[src/rtl/fsm_sig_monitor_pkg.sv]
// Shared types and constants for the output-side FSM signature monitor.
package fsm_mon_pkg;

   typedef enum logic [1:0] {
      IDLE = 2'd0,
      RUN  = 2'd1,
      DONE = 2'd2
   } mon_state_t;

   localparam logic [16:0] DEF_POLY     = 17'h04001;
   localparam logic [16:0] DEF_REC_MASK = 17'h00181;

   typedef logic [15:0] cnt16_t;

   // Event counters stick at all-ones instead of wrapping.
   function automatic cnt16_t sat_inc(input cnt16_t c);
      return (c == 16'hFFFF) ? c : c + 16'd1;
   endfunction

endpackage

[src/rtl/fsm_sig_monitor_if.sv]
// Control/observation bundle between the monitored FSM side and fsm_sig_monitor.
interface fsm_sig_monitor_if #(
   parameter int WIDTH = 17
);
   import fsm_mon_pkg::*;

   logic             start;
   logic             en;
   logic [WIDTH-1:0] y_vec;
   logic [WIDTH-1:0] exp_sig;
   logic             busy;
   logic             done;
   logic [WIDTH-1:0] signature;
   logic             match;
   cnt16_t           zero_count;
   cnt16_t           rec_count;

   modport master (
      output start, en, y_vec, exp_sig,
      input  busy, done, signature, match, zero_count, rec_count
   );

   modport slave (
      input  start, en, y_vec, exp_sig,
      output busy, done, signature, match, zero_count, rec_count
   );

endinterface

[src/rtl/fsm_sig_monitor_misr_step.sv]
// One MISR fold: shift left, apply feedback on the outgoing MSB, xor in the sample.
module misr_step #(
   parameter int WIDTH = 17
) (
   input  logic [WIDTH-1:0] sig,
   input  logic [WIDTH-1:0] y_vec,
   input  logic [WIDTH-1:0] poly,
   output logic [WIDTH-1:0] sig_n
);

   assign sig_n = {sig[WIDTH-2:0], 1'b0} ^ (sig[WIDTH-1] ? poly : '0) ^ y_vec;

endmodule

[src/rtl/fsm_sig_monitor.sv]
// Folds a window of FSM output vectors into a MISR signature, counts all-zero and
// record-pattern samples, and compares the final signature against a golden value.
module fsm_sig_monitor
   import fsm_mon_pkg::*;
#(
   parameter int               WIDTH    = 17,
   parameter int               WINDOW   = 256,
   parameter logic [WIDTH-1:0] POLY     = WIDTH'(DEF_POLY),
   parameter logic [WIDTH-1:0] REC_MASK = WIDTH'(DEF_REC_MASK)
) (
   input logic              clk,
   input logic              rst,
   fsm_sig_monitor_if.slave bus
);

   localparam int            CW       = $clog2(WINDOW + 1);
   localparam logic [CW-1:0] LAST_IDX = CW'(WINDOW - 1);

   mon_state_t       state, state_n;
   logic [WIDTH-1:0] sig, sig_n, sig_q;
   logic [CW-1:0]    cnt;
   cnt16_t           zc, rc, zc_n, rc_n, zero_q, rec_q;
   logic             match_q;
   logic             fold, last;

   misr_step #(.WIDTH(WIDTH)) u_step (
      .sig   (sig),
      .y_vec (bus.y_vec),
      .poly  (POLY),
      .sig_n (sig_n)
   );

   assign fold = (state == RUN) && bus.en;
   assign last = fold && (cnt == LAST_IDX);
   assign zc_n = (bus.y_vec == '0) ? sat_inc(zc) : zc;
   assign rc_n = ((bus.y_vec & REC_MASK) == REC_MASK) ? sat_inc(rc) : rc;

   always_ff @(posedge clk or posedge rst) begin
      if (rst) state <= IDLE;
      else     state <= state_n;
   end

   always_comb begin
      state_n = state;
      case (state)
         IDLE:    if (bus.start) state_n = RUN;
         RUN:     if (last) state_n = DONE;
         DONE:    state_n = IDLE;
         default: state_n = IDLE;
      endcase
   end

   always_ff @(posedge clk or posedge rst) begin
      if (rst) begin
         sig     <= '0;
         cnt     <= '0;
         zc      <= '0;
         rc      <= '0;
         sig_q   <= '0;
         zero_q  <= '0;
         rec_q   <= '0;
         match_q <= 1'b0;
      end else if (state == IDLE && bus.start) begin
         sig <= '0;
         cnt <= '0;
         zc  <= '0;
         rc  <= '0;
      end else if (fold) begin
         sig <= sig_n;
         cnt <= cnt + 1'b1;
         zc  <= zc_n;
         rc  <= rc_n;
         // Result registers take the post-fold values so the last sample counts.
         if (last) begin
            sig_q   <= sig_n;
            zero_q  <= zc_n;
            rec_q   <= rc_n;
            match_q <= (sig_n == bus.exp_sig);
         end
      end
   end

   assign bus.busy       = (state == RUN);
   assign bus.done       = (state == DONE);
   assign bus.signature  = sig_q;
   assign bus.match      = match_q;
   assign bus.zero_count = zero_q;
   assign bus.rec_count  = rec_q;

endmodule

[src/flat_wrapper.sv]
// flat-port wrapper written by rule: the top's interface ports become plain ports
module fsm_sig_monitor_flat import fsm_mon_pkg::*;
#(
   parameter int               WIDTH    = 17,
   parameter int               WINDOW   = 256,
   parameter logic [WIDTH-1:0] POLY     = WIDTH'(DEF_POLY),
   parameter logic [WIDTH-1:0] REC_MASK = WIDTH'(DEF_REC_MASK)
)
  (clk, rst, bus_start, bus_en, bus_y_vec, bus_exp_sig, bus_busy, bus_done, bus_signature, bus_match, bus_zero_count, bus_rec_count);
  fsm_sig_monitor_if #(.WIDTH(WIDTH)) bus_i ();
  input logic clk;
  input logic rst;
  input wire logic [$bits(bus_i.start)-1:0] bus_start;
  input wire logic [$bits(bus_i.en)-1:0] bus_en;
  input wire logic [$bits(bus_i.y_vec)-1:0] bus_y_vec;
  input wire logic [$bits(bus_i.exp_sig)-1:0] bus_exp_sig;
  output wire logic [$bits(bus_i.busy)-1:0] bus_busy;
  output wire logic [$bits(bus_i.done)-1:0] bus_done;
  output wire logic [$bits(bus_i.signature)-1:0] bus_signature;
  output wire logic [$bits(bus_i.match)-1:0] bus_match;
  output wire logic [$bits(bus_i.zero_count)-1:0] bus_zero_count;
  output wire logic [$bits(bus_i.rec_count)-1:0] bus_rec_count;
  assign bus_i.start = bus_start;
  assign bus_i.en = bus_en;
  assign bus_i.y_vec = bus_y_vec;
  assign bus_i.exp_sig = bus_exp_sig;
  assign bus_busy = bus_i.busy;
  assign bus_done = bus_i.done;
  assign bus_signature = bus_i.signature;
  assign bus_match = bus_i.match;
  assign bus_zero_count = bus_i.zero_count;
  assign bus_rec_count = bus_i.rec_count;
  fsm_sig_monitor #(.WIDTH(WIDTH), .WINDOW(WINDOW), .POLY(POLY), .REC_MASK(REC_MASK)) u_core (.clk(clk), .rst(rst), .bus(bus_i));
endmodule
[config.mk]
export PLATFORM = asap7
export DESIGN_NAME = fsm_sig_monitor_flat
export DESIGN_NICKNAME = d
export VERILOG_FILES = /design/src/rtl/fsm_sig_monitor_pkg.sv /design/src/rtl/fsm_sig_monitor_if.sv /design/src/rtl/fsm_sig_monitor_misr_step.sv /design/src/rtl/fsm_sig_monitor.sv /design/src/flat_wrapper.sv
export SDC_FILE = /design/constraint.sdc
export NUM_CORES = 1
export LEC_CHECK = 0
export BUFFER_PORTS_ARGS = -buffer_cell BUFx2_ASAP7_75t_R
export CAP_MARGIN = 20
export CELL_PAD_IN_SITES_DETAIL_PLACEMENT = 0
export CELL_PAD_IN_SITES_GLOBAL_PLACEMENT = 1
export CORE_MARGIN = 2
export CORE_UTILIZATION = 37
export CORNER = TC
export CTS_BUF_LIST = BUFx16f_ASAP7_75t_R
export CTS_CLUSTER_DIAMETER = 15
export CTS_CLUSTER_SIZE = 12
export DETAILED_ROUTE_END_ITERATION = 6
export GPL_TIMING_DRIVEN = 0
export PLACE_DENSITY = 0.74
export REMOVE_ABC_BUFFERS = 1
export SLEW_MARGIN = 20
export SYNTH_ARGS = -nofsm -noshare
export SYNTH_HDL_FRONTEND = slang
export SYNTH_SLANG_ARGS = --single-unit
[constraint.sdc]
# times in ps, capacitances in fF
create_clock -name clk -period 1145 [get_ports clk]
set_clock_uncertainty 20 [all_clocks]
set_input_delay 171.75 -clock clk [delete_from_list [all_inputs] [get_ports clk]]
set_output_delay 171.75 -clock clk [all_outputs]
set_load 3 [all_outputs]
# --- Yosys cells after proc, flatten, opt, wreduce, memory -nomap -nowiden ---
# Cells that the tools add are included.
totals:
  output_inout_bits: 52
  ff_bits: 110
  input_bits: 38
  wordCells: 48
op_classes:
  n_addsub: 3
  n_reduce_logical: 8
  mux: 16
  n_eq_ne: 9
  n_bitwise: 3
op_table:
  columns: ["cell", "n"]
  rows:
  - ["$mux 16", 8]
  - ["$mux 17", 2]
  - ["$xor 17x17->17", 2]
  - ["$add 16x1->16 const B", 2]
  - ["$eq 16x16->1 const B", 2]
  - ["$mux 9", 2]
  - ["$eq 17x17->1", 1]
  - ["$logic_not 17->1", 1]
  - ["$mux 15", 1]
  - ["$add 9x1->9 const B", 1]
  - ["$eq 9x8->1 const B", 1]
  - ["$mux 2", 2]
  - ["$pmux 2 s2", 1]
  - ["$eq 3x3->1 const B", 1]
  - ["$logic_and 1x1->1", 3]
  - ["$reduce_and 3->1", 1]
  - ["$eq 2x1->1 const B", 1]
  - ["$eq 2x2->1 const B", 1]
  - ["$logic_not 2->1", 1]
  - ["$ne 2x1->1 const B", 1]
  - ["$ne 2x2->1 const B", 1]
  - ["$reduce_and 2->1", 1]
  - ["$reduce_bool 2->1", 1]
  - ["$not 1->1", 1]

# --- Depth between registers and ports, before layout ---
# Gate-level depths: netlist of run 1.
logic_depth:
  word_depth: 5
  mapped_depth: 8
  mapped_depth_nobuf: 6

# --- Cells and area by module ---
# Synthesis of run 1 repeated with hierarchy kept, for this count alone.
unflattened:
  cells_unflattened: 659
  area_unflattened_um2: 93.779
by_module_without_submodules:
  columns: ["module", "cells_per_inst", "area_each_um2", "seq_area_each_um2", "instances"]
  rows:
  - ["fsm_sig_monitor", 608, 86.707, 41.699, 1]
  - ["misr_step", 51, 7.071, 0.000, 1]

# --- Worst setup path before layout of run 1 ---
# No wires, ideal clock.
synth_timing:
  path_type: "input to register"
  from: "in bus_y_vec[7]"
  to: "reg u_core.zero_q[15] (netlist: u_core.bus.zero_count[15])"
  t_arrival_ps: 433.9
  required_time_ps: 1100.7
  path_buffers: 1
  setup_ps: 24.3
  path_slack_ps: 666.8
  stages: 7
  path_cell_list: "OR4x1 > OR4x1 > OR4x1 > BUFx2 > OR4x1 > OA211x2 > AOI21x1"
synth_between:
  elab_chain_cells: 2
synth_rtl:
  columns: ["element", "line", "rtl"]
  rows:
  - ["from (decl)", "flat_wrapper.sv:15", "input wire logic [$bits(bus_i.y_vec)-1:0] bus_y_vec;"]
  - ["$logic_not 17->1", "fsm_sig_monitor.sv:35", "assign zc_n = (bus.y_vec == '0) ? sat_inc(zc) : zc;"]
  - ["$mux 16", "fsm_sig_monitor.sv:35", null]
  - ["to (signal assigned)", "fsm_sig_monitor.sv:76", "zero_q <= zc_n;"]
  - ["to (decl)", "fsm_sig_monitor.sv:22", "cnt16_t zc, rc, zc_n, rc_n, zero_q, rec_q;"]
# Every way passes these cells.
# A chain may end at the register's enable or synchronous reset.

# --- Final worst setup path of run 1 ---
layout_timing:
  from: "in bus_en"
  to: "reg u_core.rec_q[6] (netlist: u_core.bus.rec_count[6])"
layout_between:
  elab_chain_cells: 3
layout_rtl:
  columns: ["element", "line", "rtl"]
  rows:
  - ["from (decl)", "flat_wrapper.sv:14", "input wire logic [$bits(bus_i.en)-1:0] bus_en;"]
  - ["$logic_and 1x1->1 *", "fsm_sig_monitor.sv:33", "assign fold = (state == RUN) && bus.en;"]
  - ["$logic_and 1x1->1", "fsm_sig_monitor.sv:34", "assign last = fold && (cnt == LAST_IDX);"]
  - ["$reduce_and 3->1 (no source line) *", null, null]
  - ["to (signal assigned)", "fsm_sig_monitor.sv:77", "rec_q <= rc_n;"]
  - ["to (decl)", "fsm_sig_monitor.sv:22", null]
# Every way passes the cells marked *; elsewhere a longest branch is shown, timed or not.

==> impl_results.md, run 1 <==
- Share of layout cells above drive strength 1: 29.3%
- Row cnt: 56
- Largest area contributor in the netlist: DFFASRHQNx1
- Root Driver: BUFx16f
- Crit Path Max Fanout: 12
- Final period utilization: 45.1%
- YS warnings: 1
- CP cell instances: BUFx2 -> INVx1 -> OR5x1 -> OR5x1 -> OR3x1 -> BUFx6f -> BUFx6f -> AND2x2 -> AO21x1
- Final Critical Period: 516 ps
- Psw: 0.100 mW
- Post-Syn Area: 88.8 um^2
- Most common cell in the netlist: DFFASRHQNx1
- Die Wd: 19.5 um
- Drt via density: 6.92
- Placed Area: 103 um^2
- Worst Path Required: 1164 ps
- Top cells by area, synth: DFFASRHQNx1 (47%), XOR2x2 (7.2%), AO21x1 (5.7%)
- Layout Nets: 822
- Final core occ: 45.8%
- Post-synthesis xor/xnor area fraction: 9.58%
- Number of global-route vias before repair: 5,725
- Drt pass-1 iters: 4
- Post-Route WL: 1.99 mm
- Top FF cell, synth: DFFASRHQNx1
- Setup CP Type: input port to flop
- Fin cells: 900
- Post-route setup slack: 629 ps
- GRT Overall Usage: 6.19%
- Relative slew margins: 24.2%
- # Post-CTS Setup Buffers: 0
- Post-Place Worst Slack: 585 ps
- Largest family of logic cells by synthesized area: simple AND/OR/NAND/NOR gates
- Power, Total: 0.305 mW
- DP Wirelength: 1.48 mm
- Register share of total power: 38.8%
- Share of the synthesized area in the top cell type: 46.9%
- Crit. End Element: flop
- Worst Path Buf+Inv: 4
- Setup TNS: 0 ps
- Starting Density: 38.2%
- H-tree Lvls: 3
- Worst endpoint data arrival time: 535 ps
- Setup Viol. Count Final: 0
- Critical path's largest stage delay: 71 ps
- Fin. Hold Viols: 0
- Synth top cells by count: DFFASRHQNx1 (110), INVx1 (76), AO21x1 (58), XOR2x2 (40), BUFx2 (29)
- Reg clk slew, reported paths: 14 ps
- Crit start category: input port
- Io pins: 90
- Starting DRT DRC Count: 169
- DR WL M4: 146 um
- M3 WL: 981 um
- Gr ovfl total: 0
- Die height: 19.5 um
- Gate power share: 28.9%
- Leak: 75.3 nW
- FFs w/ async S/R, synth: 100%
- Residual DRC: 0
- Cell-internal power: 0.204 mW
- Worst hold-check path type: flop to flop
- Simple-gate share of the synthesized area: 18.6%
- Synth unique cells: 33
- TritonCTS clock tree: done
- Yosys reg bits: 110
- Worst vdd ir: 1.06 mV
- Number of buffer cells added on primary ports: 89
- Final Max Tran Viols: 0
- DR vias: 6,229
- CP delay by family, top: simple AND/OR/NAND/NOR gates
- Avg Synthesized Cell Area: 0.150 um^2
- Adder-Cell Fraction of Synth Area: 0%
- Complex-gate fraction of the synthesized area: 18.1%
- Gpl congestion: 0.556
- Final std cell area, no fill: 106 um^2
- Largest net degree at the start of global routing: 43
- Die area: 380 um^2
- Synth Instances: 594
- Total placed cells including tap cells: 885
- Max_cap viols: 0
- CTS Sinks: 110
- Outcome: finished, final reports clean
- Antenna Nets Post-Route: 0
- Global-route wire length before repair: 3.07 mm
- Power Dens Cells: 2860 nW/um^2
- Hold Slack: 37.7 ps
- N_diodes: 0
- Clk buf depth: 2
- WL M2: 741 um
- Post-synthesis sequential area ratio: 46.9%
- Skew-Pair Late Insertion Delay: 51 ps
- Resize count post-CTS: 0
- Drt wl/cell: 2.21 um
- Core Box Area: 233 um^2
- Fmax: 1940 MHz
- Hold buffers post-CTS: 0
- Switch share: 32.9%
- Worst slew pin tran: 242 ps
- RSZ-0062 raised after global routing: no
- Clock power share: 32.4%
- Area grow syn2layout: 19.9%
- CTS Buf Count: 9
- Worst path slowest cell: OR5x1
-- sequential cells by signal (all words and copies together), names as in the netlist --
signal	count
u_core.bus.signature	17
u_core.sig	17
u_core.bus.rec_count	16
u_core.bus.zero_count	16
u_core.rc	16
u_core.zc	16
u_core.cnt	9
u_core.state	2
u_core.bus.match	1
-- per-layer routing --
metal | vias to the layer above | part of all wire [%] | GRT usage, %
M1 | 2278 | - | -
M2 | 3501 | 37 | 13.6
M3 | 344 | 49 | 12.4
M4 | 104 | 7.3 | 1.52
M5 | 2 | 6.0 | 2.70
M6 | 0 | 0 | 0
M7 | - | 0 | 0
-- area by class of cell --
class                      count  area, um^2
multi-input combinational    375        41.1
timing repair buffer         102        8.97
inverter                      76        3.37
tap                          112        3.27
fill                        1164         126
sequential                   110        41.7
clock buffer                   9        2.89
clock inverter                 6       0.379
tie                          110        4.81
-- placed cells by master (no fill, tap or decap), types with 18 or more instances in the layout --
master         n
AND3x1        24
AO21x1        58
BUFx2         89
DFFASRHQNx1  110
INVx1         76
NAND2x1       25
NOR2x1        26
OAI21x1       19
OAI22x1       23
OR2x2         18
OR3x1         24
OR4x1         25
TIEHIx1      110
XOR2x2        40
-- logic make-up after synthesis --
family,count (synthesis)
AO/OA/AOI/OAI,146
XOR/XNOR,53
buffers and inverters,108
flip-flops,110
other,1
AND/OR/NAND/NOR,176
-- power by group through the flow --
stage	clock (mW)	sequential [mW]	combinational [mW]
final	0.0987	0.118	0.0880
after global routing	0.103	0.119	0.0916
after CTS	0.0998	0.118	0.0880
after detailed placement	0	0.120	0.0876
after global placement	0	0.120	0.0847
after floorplan	0	0.118	0.0718
-- final timing paths --
check	from	to	slack (ps)	cells past startpoint
setup / recovery	bus_en	u_core.bus.rec_count[6]	629	9
hold / removal	u_core.bus.zero_count[15]	u_core.bus.zero_count[15]	38	1
setup reg to reg	u_core.cnt[0]	u_core.bus.rec_count[6]	686	8
hold reg to reg	u_core.bus.zero_count[15]	u_core.bus.zero_count[15]	38	1
max in group asynchronous	rst	u_core.cnt[2]	893	3
min in group asynchronous	rst	u_core.bus.signature[6]	118	2
Note: power is estimated with default switching activity, not from simulation.
==> inputs of run 2 (changes only) <==
--- a/config.mk
+++ b/config.mk
@@ -5,6 +5,7 @@
 export SDC_FILE = /design/constraint.sdc
 export NUM_CORES = 1
 export LEC_CHECK = 0
+export ABC_AREA = 1
 export BUFFER_PORTS_ARGS = -buffer_cell BUFx2_ASAP7_75t_R
 export CAP_MARGIN = 20
 export CELL_PAD_IN_SITES_DETAIL_PLACEMENT = 0
@@ -17,7 +18,7 @@
 export CTS_CLUSTER_SIZE = 12
 export DETAILED_ROUTE_END_ITERATION = 6
 export GPL_TIMING_DRIVEN = 0
-export PLACE_DENSITY = 0.74
+export PLACE_DENSITY = 0.77
 export REMOVE_ABC_BUFFERS = 1
 export SLEW_MARGIN = 20
 export SYNTH_ARGS = -nofsm -noshare
==> constraint.sdc (replaced) <==
# times in ps, capacitances in fF
create_clock -name clk -period 445 [get_ports clk]
set_clock_uncertainty 20 [all_clocks]
set_input_delay 66.75 -clock clk [delete_from_list [all_inputs] [get_ports clk]]
set_output_delay 66.75 -clock clk [all_outputs]
set_load 3 [all_outputs]
==> run 2 against run 1 <==
Sequential power increased by 140%. Flip-flop and latch count unchanged. Via count decreased by 1.1%. Worst hold slack got worse by 26 ps. Cell area increased by 8.7%.
==> impl_results.md, run 2 <==
- Outcome: finished, final reports clean
- Io pins: 90 (unchanged)
- Filler cell count: 1,359 (+17%)
- # Post-CTS Setup Buffers: 0 (unchanged)
- Number of buffer cells added on primary ports: 89 (unchanged)
- Top cells by area, synth: DFFASRHQNx1 (43%), NAND2x1 (7.1%), OAI21x1 (6.8%)
- Commonest cells after routing, fill and taps aside: DFFASRHQNx1 (110), TIEHIx1 (110), INVx1 (102), BUFx2 (89), NAND2x1 (78)
- Crit Path Max Fanout: 26 (+14)
- R2R depth: 9 (+1)
- Share of the synthesized area in the top cell type: 43.2% (-3.8 points)
- FFs w/ async S/R, synth: 100% (unchanged)
- Die Wd: 20.2 um (+3.4%)
- Fin. Hold Viols: 0 (unchanged)
- Final std cell area, no fill: 116 um^2 (+8.7%)
- Post-Syn Area: 96.6 um^2 (+8.8%)
- Final Max Tran Viols: 0 (unchanged)
- Final period utilization: 93.1%
- Max_cap viols: 0 (unchanged)
- Top FF cell, synth: DFFASRHQNx1
- M3 WL: 882 um (-10%)
- Worst hold-check path type: input port to async pin
- Synth unique cells: 29 (-12%)
- Critical path's largest stage delay: 66 ps (-4 ps)
- Setup Viol. Count Final: 0 (unchanged)
- Residual DRC: 0 (unchanged)
- Resize count post-CTS: 0 (unchanged)
- Die height: 20.2 um (+3.4%)
- Placed Area: 112 um^2 (+8.6%)
- Worst Path Buf+Inv: 3 (-1)
- Worst endpoint data arrival time: 425 ps (-110 ps)
- Final core occ: 45.1% (-0.62 points)
- Starting DRT DRC Count: 86 (-49%)
- Total placed cells including tap cells: 997 (+13%)
- CTS Sinks: 110 (unchanged)
- Largest area contributor in the netlist: DFFASRHQNx1
- WL M2: 761 um (+2.7%)
- Gpl congestion: 0.538 (-3.2%)
- Crit. End Element: flop
- Worst slew pin tran: 173 ps (-69.0 ps)
- CP delay by family, top: simple AND/OR/NAND/NOR gates
- Number of global-route vias before repair: 5,795 (+1.2%)
- Antenna Nets Post-Route: 0 (unchanged)
- GRT Overall Usage: 5.76% (-0.43 points)
- Skew-Pair Late Insertion Delay: 49 ps (about the same)
- Setup CP Type: flop to flop
- R2R Path Start: u_core.state[0]
- TritonCTS clock tree: done
- Share of layout cells above drive strength 1: 26.0% (-3.3 points)
- Gr ovfl total: 0 (unchanged)
- Post-Place Worst Slack: -6.73 ps (-591 ps)
- Drt wl/cell: 1.87 um (-15%)
- Root Driver: BUFx16f
- Yosys reg bits: 110 (unchanged)
- Worst vdd ir: 2.90 mV (+180%)
- YS warnings: 1 (unchanged)
- Avg Synthesized Cell Area: 0.140 um^2 (-6.4%)
- DP Wirelength: 1.46 mm (-1.6%)
- Relative slew margins: 45.8% (+22 points)
- Starting Density: 37.7% (-0.48 points)
- CP cell instances: INVx1 -> AND3x1 -> NOR2x2 -> INVx5 -> NAND2x2 -> NOR2x1 -> INVx1 -> NAND2x1 -> AND3x1
- Crit start category: flop
- H-tree Lvls: 3 (unchanged)
- Drt via density: 6.08 (-12%)
- Row cnt: 59 (+5.4%)
- Leak: 93.1 nW (+24%)
- Die area: 406 um^2 (+6.9%)
- Post-synthesis sequential area ratio: 43.2% (-3.8 points)
- Power Dens Cells: 6540 nW/um^2 (+130%)
- Setup slack, reg-to-reg: 31 ps (-655 ps)
- Worst Path Required: 456 ps (-708 ps)
- Synth Instances: 690 (+16%)
- Most common cell in the netlist: DFFASRHQNx1
- Largest net degree at the start of global routing: 40 (-7.0%)
- RSZ-0062 raised after global routing: no
- Power, Total: 0.757 mW (+150%)
- Hold buffers post-CTS: 0 (unchanged)
- Global-route wire length before repair: 3.07 mm (about the same)
- Fmax: 2410 MHz
- Reg clk slew, reported paths: 14 ps (about the same)
- Worst R2R End: u_core.cnt[4]
- Post-route setup slack: 30.6 ps (-598 ps)
- Drt pass-1 iters: 4 (unchanged)
- Area grow syn2layout: 19.7%
- Hold Slack: 11.2 ps (-26.5 ps)
- Layout Nets: 929 (+13%)
- Post-Route WL: 1.90 mm (-4.5%)
- Clk buf depth: 2 (unchanged)
- CTS Buf Count: 9 (unchanged)
- Synth top cells by count: DFFASRHQNx1 (110), INVx1 (103), NAND2x1 (78), NOR2x1 (71), AND2x2 (57)
- Final Critical Period: 414 ps
- Worst path slowest cell: DFFASRHQNx1
- Fin cells: 1,014 (+13%)
- DR WL M4: 222 um (+52%)
- N_diodes: 0 (unchanged)
- Setup TNS: 0 ps (unchanged)
- DR vias: 6,163 (-1.1%)
- Core Box Area: 256 um^2 (+10%)
-- run 2: changes by cell type after synthesis, sizes merged, moves of 20 or more --
| cell | before | now |
|---|---|---|
| NAND2 | 25 | 80 |
| NOR2 | 26 | 76 |
| AOI21 | 9 | 53 |
| AND2 | 15 | 57 |
| OAI21 | 19 | 56 |
| AO21 | 59 | 24 |
| INV | 76 | 107 |
| OR4 | 25 | 0 |
| OR3 | 24 | 4 |
-- run 2: worst max path at each step --
| stage | start | to | slack [ps] | cells after the start |
|---|---|---|---|---|
| detailed placement | u_core.state[0] | u_core.cnt[4] | -7 | 9 |
| global placement | bus_en | u_core.bus.rec_count[14] | -353 | 6 |
| floorplan | u_core.state[0] | u_core.bus.rec_count[14] | -184 | 6 |
| global route | u_core.state[0] | u_core.cnt[4] | 10 | 9 |
| finish | u_core.state[0] | u_core.cnt[4] | 31 | 9 |
| CTS | u_core.state[0] | u_core.cnt[4] | 31 | 9 |
-- run 2: worst reg2reg max path, delay by kind of cell, from the launching register on --
kind                   cells  stage delay, ps
and+or+nand+nor            6             212
DFF                        1              66
buffers and inverters      3              99
-- run 2: layout make-up --
type	count	area, um^2	share of cell area [%]
multi-input combinational	449	48.1	41.6
sequential	110	41.7	36.0
clock buffer	9	2.89	2.49
clock inverter	7	0.598	0.517
inverter	107	4.87	4.21
timing repair buffer	104	9.26	8.00
tap	118	3.44	2.97
tie	110	4.81	4.16
-- run 2: report_power, final --
| group | internal, mW | switching (mW) | leakage [nW] |
|---|---|---|---|
| combinational | 0.0961 | 0.112 | 69.8 |
| sequential | 0.251 | 0.0319 | 17.9 |
| clock | 0.147 | 0.119 | 5.29 |
-- run 2: metal layers --
layer	vias to the layer above	share of wire (%)	GRT usage, %
M2	3452	40	12.7
M4	36	12	3.53
M7	-	0	0
M5	0	1.6	0.915
M6	0	0	0
M3	222	46	11.1
M1	2453	-	-
-- run 2: cells by family after synthesis --
group	share of synthesized area (%)
AO/OA/AOI/OAI	19.0
AND/OR/NAND/NOR	24.1
other	0.0453
buffers and inverters	7.08
XOR/XNOR	6.64
flip-flops	43.2
==> inputs of run 3 (changes only) <==
--- a/config.mk
+++ b/config.mk
@@ -18,7 +18,7 @@
 export CTS_CLUSTER_SIZE = 12
 export DETAILED_ROUTE_END_ITERATION = 6
 export GPL_TIMING_DRIVEN = 0
-export PLACE_DENSITY = 0.77
+export PLACE_DENSITY = 0.74
 export REMOVE_ABC_BUFFERS = 1
 export SLEW_MARGIN = 20
 export SYNTH_ARGS = -nofsm -noshare
==> constraint.sdc (replaced) <==
# times in ps, capacitances in fF
create_clock -name clk -period 490 [get_ports clk]
set_clock_uncertainty 20 [all_clocks]
set_input_delay 73.5 -clock clk [delete_from_list [all_inputs] [get_ports clk]]
set_output_delay 73.5 -clock clk [all_outputs]
set_load 3 [all_outputs]
==> run 3 against run 2 <==
Cell area increased by 0.29%. Register-to-register slack improved by 21 ps. First-iteration DRC count grew 55%. Worst setup slack better by 21 ps. Non-clock buffer count rose by 2. Critical endpoint unchanged. Largest power group unchanged. Highest routed layer unchanged.
==> impl_results.md, run 3 (synthesis results as in run 2) <==
- Outcome: finished, final reports clean
- Post-Route WL: 1.91 mm (+0.32%)
- DR vias: 6,154 (-0.15%)
- Area grow syn2layout: 20.1%
- Crit. End Element: flop
- Antenna Nets Post-Route: 0 (unchanged)
- Die area: 406 um^2 (unchanged)
- Resize count post-CTS: 0 (unchanged)
- Drt via density: 6.06 (-0.24%)
- Most Used Layer, Global Route: M2
- RSZ-0062 raised after global routing: no
- Commonest cells after routing, fill and taps aside: DFFASRHQNx1 (110), TIEHIx1 (110), INVx1 (105), BUFx2 (89), NAND2x1 (78)
- Setup Viol. Count Final: 0 (unchanged)
- DP Wirelength: 1.46 mm (+0.23%)
- N_diodes: 0 (unchanged)
- Final Max Tran Viols: 0 (unchanged)
- Skew-Pair Late Insertion Delay: 50 ps (about the same)
- Gr ovfl total: 0 (unchanged)
- Fmax: 2280 MHz (-5.5%)
- CTS Buf Count: 9 (unchanged)
- Row cnt: 59 (unchanged)
- Layout Nets: 930 (+0.11%)
- Number of buffer cells added on primary ports: 89 (unchanged)
- GRT Overall Usage: 5.77% (+0.015 points)
- Fin cells: 1,015 (+0.099%)
- CTS Sinks: 110 (unchanged)
- Starting Density: 37.7% (unchanged)
- Io pins: 90 (unchanged)
- Root Driver: BUFx16f
- M3 Use GR: 11.1% (+0.029 points)
- Core Box Area: 256 um^2 (unchanged)
- Setup TNS: 0 ps (unchanged)
- Clk buf depth: 2 (unchanged)
- Setup slack, reg-to-reg: 52 ps (+21 ps)
- Fin. Hold Viols: 0 (unchanged)
- R2R depth: 9 (unchanged)
- M4 usage: 3.29% (-0.24 points)
- Reg clk slew, reported paths: 14 ps (about the same)
- Leak: 93.5 nW (+0.45%)
- Setup CP Type: flop to flop
- Final core occ: 45.3% (+0.13 points)
- TritonCTS clock tree: done
- Residual DRC: 0 (unchanged)
- Share of layout cells above drive strength 1: 25.9% (-0.14 points)
- Worst Path Required: 502 ps (+46 ps)
- Drt wl/cell: 1.88 um (+0.22%)
- Crit Path Max Fanout: 26 (unchanged)
- Final period utilization: 89.5% (-3.6 points)
- Power, Total: 0.684 mW (-9.6%)
- Max_cap viols: 0 (unchanged)
- Global-route wire length before repair: 3.09 mm (+0.85%)
- Worst R2R End: u_core.cnt[4]
- Worst slew pin tran: 175 ps (+1.74 ps)
- Drt pass-1 iters: 4 (unchanged)
- Gpl congestion: 0.527 (-2.2%)
- Number of global-route vias before repair: 5,927 (+2.3%)
- Worst endpoint data arrival time: 451 ps (+25 ps)
- Die height: 20.2 um (unchanged)
- R2R Path Start: u_core.state[0]
- Power Dens Cells: 5890 nW/um^2 (-9.9%)
- Crit start category: flop
- Worst hold-check path type: input port to async pin
- Relative slew margins: 45.3% (-0.54 points)
- Final Critical Period: 438 ps (+24.0 ps)
- Total placed cells including tap cells: 999 (+0.20%)
- # Post-CTS Setup Buffers: 0 (unchanged)
- Starting DRT DRC Count: 133 (+55%)
- M2 Resource Use GR: 12.9% (+0.18 points)
- Worst vdd ir: 3.03 mV (+4.3%)
- Die Wd: 20.2 um (unchanged)
- H-tree Lvls: 3 (unchanged)
- Hold buffers post-CTS: 0 (unchanged)
- Hold Slack: 17.7 ps (+6.43 ps)
- Largest net degree at the start of global routing: 42 (+5.0%)
run 3: cell count changes in the layout (fill, tap and decap cells not counted), sizes merged:
cell / change
BUF: +2
CKINVDC: +1
INV: -1
NOR2: -1
run 3: how the worst max path moves through the flow:
stage / from / end / slack [ps] / depth (start not counted)
detailed placement: bus_en / u_core.cnt[4] / 36 / 9
floorplan: u_core.state[0] / u_core.bus.rec_count[14] / -139 / 6
global placement: bus_en / u_core.bus.rec_count[14] / -313 / 6
CTS: u_core.state[0] / u_core.cnt[4] / 42 / 9
global route: u_core.state[0] / u_core.cnt[4] / 28 / 9
finish: u_core.state[0] / u_core.cnt[4] / 52 / 9
run 3: routing by layer:
metal | routed length [um] | up-vias
M7 | 0 | -
M6 | 0 | 0
M5 | 35 | 0
M4 | 207 | 43
M3 | 889 | 244
M2 | 772 | 3413
M1 | - | 2454
run 3: critical path: stages, from the launching register on:
cell	delay (ps)
DFFASRHQNx1	67
INVx1	21
AND3x1	57
NOR2x2	81
INVx5	73
NAND2x2	23
NOR2x1	20
INVx1	15
NAND2x1	12
AND3x1	26
run 3: power breakdown:
group	switching (mW)	internal, mW	total, mW
sequential	0.0292	0.228	0.257
clock	0.106	0.132	0.238
combinational	0.101	0.0876	0.189
run 3: per-stage QoR:
step / setup slack (ps) / instance area [um^2]
6_report: 51.6 / 116
5_1_grt: 27.7 / 116
4_1_cts: 42.4 / 116
3_5_place_dp: 36.2 / 112
3_3_place_gp: -313 / 109
2_1_floorplan: -139 / 99.4
run 3: layout make-up:
| class | instances | area [um^2] |
|---|---|---|
| multi-input combinational | 448 | 48.1 |
| clock buffer | 9 | 2.89 |
| tie | 110 | 4.81 |
| sequential | 110 | 41.7 |
| tap | 118 | 3.44 |
| inverter | 107 | 4.87 |
| timing repair buffer | 106 | 9.55 |
| fill | 1388 | 140 |
| clock inverter | 7 | 0.729 |
